===== config.mk =====
export PLATFORM = asap7
export DESIGN_NAME = weight_stream_repeater
export DESIGN_NICKNAME = d
export VERILOG_FILES = /design/src/rtl/weight_stream_repeater.sv
export SDC_FILE = /design/constraint.sdc
export NUM_CORES = 1
export LEC_CHECK = 0
export BUFFER_PORTS_ARGS = -buffer_cell BUFx4_ASAP7_75t_R
export CORE_ASPECT_RATIO = 1.25
export CORE_MARGIN = 0.5
export CORE_UTILIZATION = 63
export CORNER = TC
export CTS_CLUSTER_SIZE = 30
export DETAILED_ROUTE_END_ITERATION = 8
export GPL_TIMING_DRIVEN = 0
export PLACE_DENSITY = 0.82
export SLEW_MARGIN = 25
export SYNTH_ARGS = -nofsm -noshare
export SYNTH_HDL_FRONTEND = slang
export SYNTH_SLANG_ARGS = --single-unit

===== constraint.sdc =====
# times in ps, capacitances in fF
create_clock -name clk -period 385 [get_ports clk]
set_input_delay 77 -clock clk [delete_from_list [all_inputs] [get_ports clk]]
set_output_delay 77 -clock clk [all_outputs]
set_load 1 [all_outputs]

===== src/rtl/weight_stream_repeater.sv =====
// rtl/weight_stream_repeater.sv - captures one weight tile and replays it REPEAT times downstream
module weight_stream_repeater #(
    parameter int DATA_WIDTH  = 16,
    parameter int PARALLELISM = 1,
    parameter int DEPTH       = 32,
    parameter int REPEAT      = 4,
    parameter int CNT_W       = $clog2(DEPTH) + 1,
    parameter int REP_W       = $clog2(REPEAT) + 1
) (
    input  logic                  clk,
    input  logic                  rst,
    input  logic [DATA_WIDTH-1:0] data_in [PARALLELISM-1:0],
    input  logic                  data_in_valid,
    output logic                  data_in_ready,
    output logic [DATA_WIDTH-1:0] data_out [PARALLELISM-1:0],
    output logic                  data_out_valid,
    input  logic                  data_out_ready,
    output logic                  tile_done
);

    localparam int AW = (DEPTH > 1) ? $clog2(DEPTH) : 1;
    localparam logic [CNT_W-1:0] LAST_BEAT = CNT_W'(DEPTH - 1);
    localparam logic [REP_W-1:0] LAST_PASS = REP_W'(REPEAT - 1);

    if (DEPTH < 1) begin : g_bad_depth
        $error("weight_stream_repeater: DEPTH must be >= 1");
    end
    if (REPEAT < 1) begin : g_bad_repeat
        $error("weight_stream_repeater: REPEAT must be >= 1");
    end

    typedef enum logic {
        S_FILL   = 1'b0,
        S_REPLAY = 1'b1
    } state_t;

    state_t           state_q, state_d;
    logic [CNT_W-1:0] wr_ptr_q, wr_ptr_d;
    logic [CNT_W-1:0] rd_ptr_q, rd_ptr_d;
    logic [REP_W-1:0] pass_cnt_q, pass_cnt_d;
    logic             rdy_flag_q, rdy_flag_d;
    logic             tile_done_q, tile_done_d;
    logic             mem_wr_en;

    // Tile buffer is deliberately left out of reset; pointers alone define validity.
    logic [DATA_WIDTH-1:0] mem_q [DEPTH][PARALLELISM];

    logic          in_hs;
    logic          out_hs;
    logic [AW-1:0] wr_idx;
    logic [AW-1:0] rd_idx;

    assign wr_idx = wr_ptr_q[AW-1:0];
    assign rd_idx = rd_ptr_q[AW-1:0];
    assign in_hs  = data_in_valid && data_in_ready;
    assign out_hs = data_out_valid && data_out_ready;

    always_ff @(posedge clk or negedge rst) begin
        if (!rst) begin
            state_q     <= S_FILL;
            wr_ptr_q    <= '0;
            rd_ptr_q    <= '0;
            pass_cnt_q  <= '0;
            rdy_flag_q  <= 1'b0;
            tile_done_q <= 1'b0;
        end else begin
            state_q     <= state_d;
            wr_ptr_q    <= wr_ptr_d;
            rd_ptr_q    <= rd_ptr_d;
            pass_cnt_q  <= pass_cnt_d;
            rdy_flag_q  <= rdy_flag_d;
            tile_done_q <= tile_done_d;
        end
    end

    always_ff @(posedge clk) begin
        if (mem_wr_en) begin
            for (int j = 0; j < PARALLELISM; j++) begin
                mem_q[wr_idx][j] <= data_in[j];
            end
        end
    end

    always_comb begin
        state_d     = state_q;
        wr_ptr_d    = wr_ptr_q;
        rd_ptr_d    = rd_ptr_q;
        pass_cnt_d  = pass_cnt_q;
        rdy_flag_d  = 1'b1;
        tile_done_d = 1'b0;
        mem_wr_en   = 1'b0;
        case (state_q)
            S_FILL: begin
                if (in_hs) begin
                    mem_wr_en = 1'b1;
                    if (wr_ptr_q == LAST_BEAT) begin
                        wr_ptr_d = '0;
                        state_d  = S_REPLAY;
                    end else begin
                        wr_ptr_d = wr_ptr_q + CNT_W'(1);
                    end
                end
            end
            S_REPLAY: begin
                if (out_hs) begin
                    if (rd_ptr_q == LAST_BEAT) begin
                        rd_ptr_d = '0;
                        if (pass_cnt_q == LAST_PASS) begin
                            pass_cnt_d  = '0;
                            state_d     = S_FILL;
                            tile_done_d = 1'b1;
                        end else begin
                            pass_cnt_d = pass_cnt_q + REP_W'(1);
                        end
                    end else begin
                        rd_ptr_d = rd_ptr_q + CNT_W'(1);
                    end
                end
            end
            default: state_d = S_FILL;
        endcase
    end

    // Replay data is read straight from the register array so stalls cost nothing.
    always_comb begin
        data_in_ready  = 1'b0;
        data_out_valid = 1'b0;
        tile_done      = tile_done_q;
        for (int j = 0; j < PARALLELISM; j++) begin
            data_out[j] = '0;
        end
        case (state_q)
            S_FILL: begin
                data_in_ready = rdy_flag_q;
            end
            S_REPLAY: begin
                data_out_valid = 1'b1;
                for (int j = 0; j < PARALLELISM; j++) begin
                    data_out[j] = mem_q[rd_idx][j];
                end
            end
            default: data_in_ready = 1'b0;
        endcase
    end

endmodule


==> results of run 1 <==
per-layer routing:
layer,GRT usage [%],up-vias
M1,-,9065
M2,39.9,13800
M3,41.4,2243
M4,5.24,260
M5,4.94,17
M6,0.245,0
M7,0,-
cells by family (layout without fill, tap and decap cells):
kind of cell / count (synthesis) / count (layout) / synth area share, %
other: 1 / 19 / 0.0126
AOI/OAI and AO/OA: 923 / 923 / 25.5
DFF: 530 / 530 / 45.1
xor gates and xnor gates: 9 / 9 / 0.417
and+or+nand+nor: 866 / 866 / 22.2
buffers and inverters: 309 / 415 / 6.80
worst max path at each step:
stage	to	slack, ps	depth (start not counted)
6_report	data_out[4]	-130	10
5_1_grt	data_out[5]	-136	10
4_1_cts	data_out[4]	-124	10
3_5_place_dp	data_out[7]	-64	8
3_3_place_gp	data_out[7]	-63	8
2_1_floorplan	data_out[7]	27	8
registers in the layout, indices dropped and copies added (netlist names):
name,cells
state_q,1
wr_ptr_q,6
rdy_flag_q,1
tile_done,1
pass_cnt_q,3
mem_q,512
rd_ptr_q,6
critical path: cells and delay by family (launching register included):
family	cells	cell delay, ps
compound gates	5	136
flops	1	70
simple gates	1	21
buf+inv	4	101
per-stage QoR:
stage,cells,instance area (um2),power (mW),setup slack (ps)
after floorplan,2656,347,2.84,26.8
after detailed placement,2886,357,3.30,-63.7
after CTS,2952,375,4.66,-124
after global placement,2886,357,3.29,-62.9
final,2954,376,4.74,-130
after global routing,2954,376,4.78,-136
cell usage in the layout, fill, tap and decap left out, types with 18 or more instances in the layout:
master / n
NAND2x1: 54
DFFASRHQNx1: 18
BUFx6f: 50
NOR2x1: 518
BUFx16f: 24
DFFHQNx1: 512
BUFx2: 136
BUFx3: 52
OA211x2: 58
AO22x1: 24
AO221x1: 64
OR3x1: 19
BUFx4f: 29
INVx1: 64
BUFx4: 27
TIEHIx1: 19
AO21x1: 734
AND2x2: 204
report_power, final:
part / internal [mW] / switching, mW / total (mW) / leakage, nW
clock: 0.625 / 0.556 / 1.18 / 18.0
combinational: 0.760 / 1.02 / 1.78 / 252
sequential: 1.72 / 0.0518 / 1.77 / 112
total: 3.11 / 1.63 / 4.74 / 382
final cells by class:
type / count / share of cell area [%]
Multi-Input combinational cell: 1798 / 44.5
Sequential cell: 530 / 41.5
Buffer: 243 / 6.51
Clock buffer: 44 / 3.04
Timing Repair Buffer: 60 / 1.91
Tap cell: 192 / 1.49
Inverter: 65 / 0.771
Tie cell: 19 / 0.221
Clock inverter: 3 / 0.0697
repair_timing:
| item | in CTS | in global routing |
|---|---|---|
| resized for setup | 160 | 12 |
| setup buffers | 7 | 0 |
| endpoints found under the hold margin | 18 | 0 |
| hold buffers | 3 | 0 |
| cloned | 11 | 2 |
| pin swaps | 17 | 8 |
| setup endpoints to repair | 16 | 16 |
==> results.cfg, run 1 <==
[timing]
fin_ws_ps = -130
fin_tns_setup_ps = -1990
period_share_pct = 134
finalCriticalPeriod_ps = 515
max_slew_margin_pct = 73.3
whs_ps = 4.40
rsz0062_at_grt = yes
worst_pin_slew_ps = 85.4
setup_viol = 16
fmax_mhz = 1940
timing.final.hold_violations = 0
drv_slew = 0
clock-skew-final_ps = 10.3

[detailed_routing]
drt-pass1-iter-count = 5
vias_per_cell = 8.61
routed-wl-m4_um = 1420
drc = 0
dr_total_vias = 25400
routed_wl_um = 9610
drt_iter0_markers = 602
wl_per_cell_um = 3.25
postRouteAntennaNets = 0
wl_m3_um = 4960
top_layer = M6
wl_m2_um = 2840

[cells_and_area]
multi_input_area_um2 = 167
syn2layout_area_growth_pct = 8.59
drive_gt1_share_pct = 25.0
layout.filler_cells = 2700
register_area_um2 = 156
finish.utilization_pct = 69.5
fin_nets = 2764
antennaDiodeCount = 0

[setup_path]
crit_start = rd_ptr_q[0]$_DFFE_PN0P_
cp.arrival_ps = 438
crit_type = register to output port
worstSetupStartpointType = register
cpMaxStageDelayCell = DFFASRHQNx1
r2r_start = wr_ptr_q[1]$_DFFE_PN0P_
cp_max_fo = 6
r2r.worst_path.cells = 7
r2r_slack_ps = 40
max_stage_delay_ps = 70
r2r_end = mem_q[6][7]$_DFFE_PP_
crit_path_end_kind = output port
worstPathCellList = BUFx6f > BUFx12f > BUFx12f > AND2x2 > AO21x1 > AO221x1 > AO221x1 > AO21x1 > OAI21x1 > BUFx4f
required_ps = 308

[logic_synthesis]
synth.most_common_cell = AO21x1
synthTopCellsByArea = DFFHQNx1, AO21x1, NOR2x1, AND2x2, BUFx2
synth_ff_type = DFFHQNx1
synthTopCellsByCount = AO21x1, NOR2x1, DFFHQNx1
ys_warn_count = 1
async_flop_share_pct = 3.40
yosysSeqAreaShare_pct = 45.1
synth.largest_area_cell = DFFHQNx1
netlist.area_leader.share_pct = 43.1
yosysUniqueCellTypes = 36
syn_area_per_cell_um2 = 0.131
ys_seq_elements = 530
synthesis.area_um2 = 347
syn_inst = 2638

[clock_network]
cts-buffers-inserted = 27
tritoncts = done
root_buffer = BUFx8
clk_pin_slew_ps = 19
clock-sinks = 530
h-tree-depth = 1
cts_buffer_depth = 3
insertion_delay_ps = 99

[global_routing]
grt_max_degree = 26
grt-ovfl-total = 0
grt_pass1_vias = 22400
grt_use_total_pct = 18.9
grt_pass1_wl_um = 13600

[die]
dieArea_um2 = 598
die_w_um = 22.0
num_io_pins = 39
start_util_pct = 64.0
core-area_um2 = 542
row_count = 96
die-height_um = 27.2

[power_and_ir_drop]
ir_drop_uv = 6370
power_density_mw_per_mm2 = 12600
p_leak_nw = 382

[placement]
hpwl_um = 6990
numPortBuffers = 38
gp_congestion = 0.692

[status]
violations = setup timing
outcome = finished, violations left

[hold_path]
hold_class = primary input to async pin

[job]
maxCapViolCount = 0
Power figures use the tool's default switching activity.
==> run 2: changes to the inputs <==
--- a/config.mk
+++ b/config.mk
@@ -13,7 +13,8 @@
 export CTS_CLUSTER_SIZE = 30
 export DETAILED_ROUTE_END_ITERATION = 8
 export GPL_TIMING_DRIVEN = 0
-export PLACE_DENSITY = 0.82
+export HOLD_SLACK_MARGIN = 6.0
+export PLACE_DENSITY = 0.78
 export SLEW_MARGIN = 25
 export SYNTH_ARGS = -nofsm -noshare
 export SYNTH_HDL_FRONTEND = slang
==> results.cfg, run 2 (synthesized netlist as in run 1, its figures left out) <==
[status]
outcome = finished, violations left
violations = setup timing

[job]
maxCapViolCount = 0

[detailed_routing]
vias_per_cell = 8.48
routed-wl-m4_um = 1280
wl_m2_um = 3010
drc = 0
wl_per_cell_um = 3.23
top_layer = M7
postRouteAntennaNets = 0
drt_iter0_markers = 612
wl_m3_um = 4770
routed_wl_um = 9520
dr_total_vias = 25000
drt-pass1-iter-count = 5

[cells_and_area]
layout_common_cells = AO21x1, NOR2x1, DFFHQNx1
drive_gt1_share_pct = 24.8
final_cell_area_um2 = 374
syn2layout_area_growth_pct = 7.94
largest_reg_flops = 512
layout_commonest_cell = AO21x1
layout.filler_cells = 2837
antennaDiodeCount = 0
reg.largest.list = mem_q (512), rd_ptr_q (6), wr_ptr_q (6)
fin_nets = 2752
regMostFlops = mem_q
finalNonFillerCells = 2945

[timing]
fin_ws_ps = -127
timing.final.hold_violations = 0
max_slew_margin_pct = 68.8
rsz0062_at_grt = yes
period_share_pct = 133
finalCriticalPeriod_ps = 512
fmax_mhz = 1950
drv_slew = 0
clock-skew-final_ps = 10.5
worst_pin_slew_ps = 100
setup_viol = 16

[placement]
post-place-ws_ps = -57.6
gp_congestion = 0.674
place_area_um2 = 357
numPortBuffers = 38
hpwl_um = 7060
dp_cells = 2886

[clock_network]
h-tree-depth = 1
clk_pin_slew_ps = 19
tritoncts = done
clock-sinks = 530
insertion_delay_ps = 102
cts_buffer_depth = 3
cts-buffers-inserted = 27
root_buffer = BUFx8

[global_routing]
grt_pass1_vias = 21800
grt_pass1_wl_um = 13500
grt_max_degree = 27
grt-ovfl-total = 0
grt_use_total_pct = 18.8

[setup_path]
required_ps = 308
crit_start = rd_ptr_q[0]$_DFFE_PN0P_
crit_type = register to output port
worstSetupStartpointType = register
cp.arrival_ps = 435
cp_max_fo = 10
r2r_start = wr_ptr_q[1]$_DFFE_PN0P_
crit_path_end_kind = output port

[power_and_ir_drop]
p_sw_share_pct = 34.5
combPwrFrac_pct = 35.8
internal-power_mw = 3.08
clockPowerShare_pct = 26.5
power_density_mw_per_mm2 = 12600
seqPwrFrac_pct = 37.7
ir_drop_uv = 6650
p_sw_mw = 1.62
p_leak_nw = 377

[die]
die-height_um = 27.2
start_util_pct = 64.0
dieArea_um2 = 598
row_count = 96
num_io_pins = 39
core-area_um2 = 542
die_w_um = 22.0

[hold_path]
min_from = data_in[5]
hold_class = primary input to register
==> run 2: path summary, 6_finish.rpt <==
path,to,slack (ps),cells past startpoint
max,data_out[7],-127,10
min,mem_q[8][5]$_DFFE_PP_,10,2
max reg2reg,mem_q[6][12]$_DFFE_PP_,43,6
min reg2reg,wr_ptr_q[5]$_DFFE_PN0P_,60,1
max in group asynchronous,pass_cnt_q[1]$_DFFE_PN0P_,329,3
min in group asynchronous,rdy_flag_q$_DFF_PN0_,21,3
==> run 2: stage by stage <==
stage                     total power [mW]  utilization, %  TNS, ps  hold WS (ps)
final                                 4.70            69.1    -1983          9.78
after global routing                  4.74            69.1    -2103          6.22
after CTS                             4.64            69.0    -1919          6.65
after detailed placement              3.31            65.9     -818          60.6
after global placement                3.30            65.9     -805          59.0
after floorplan                       2.84               -        0          55.8
==> run 2: layer usage <==
layer	global-route usage, %	vias up
M3	40.1	2056
M2	41.1	13600
M7	0.188	-
M4	4.51	220
M1	-	9044
M6	0.0106	2
M5	5.49	16
==> run 2: power by group through the flow <==
stage          clock [mW]  combinational (mW)  sequential [mW]
2_1_floorplan           0                1.01             1.82
3_3_place_gp            0                1.46             1.83
3_5_place_dp            0                1.47             1.83
4_1_cts              1.24                1.63             1.77
5_1_grt              1.28                1.69             1.77
6_report             1.25                1.68             1.77
==> run 2: critical path, cell delays in order, from the launching register on <==
cell and delay (ps):
DFFASRHQNx1 61, BUFx6f 28, INVx4 19, BUFx6f 26, BUFx3 32, NAND2x1 12
OA211x2 38, OR5x1 46, NAND2x1 19, OAI22x1 21, BUFx4f 25
==> run 2: cell type report <==
type	count	area, um2	area share (%)
clock buffer	44	11.9	3.18
inverter	65	2.89	0.772
multi-input combinational	1798	167	44.6
buffer	244	23.9	6.40
tie	19	0.831	0.222
sequential	530	156	41.7
clock inverter	6	0.875	0.234
tap	192	5.60	1.50
timing repair buffer	47	5.02	1.34
==> run 2: repair_timing <==
item / in CTS / in global routing
pin swaps: 10 / 1
gates cloned: 2 / 0
endpoints found under the hold margin: 18 / 1
setup buffers: 4 / 0
hold buffers: 2 / 1
resized for setup: 125 / 6
endpoints found under the setup margin: 16 / 16
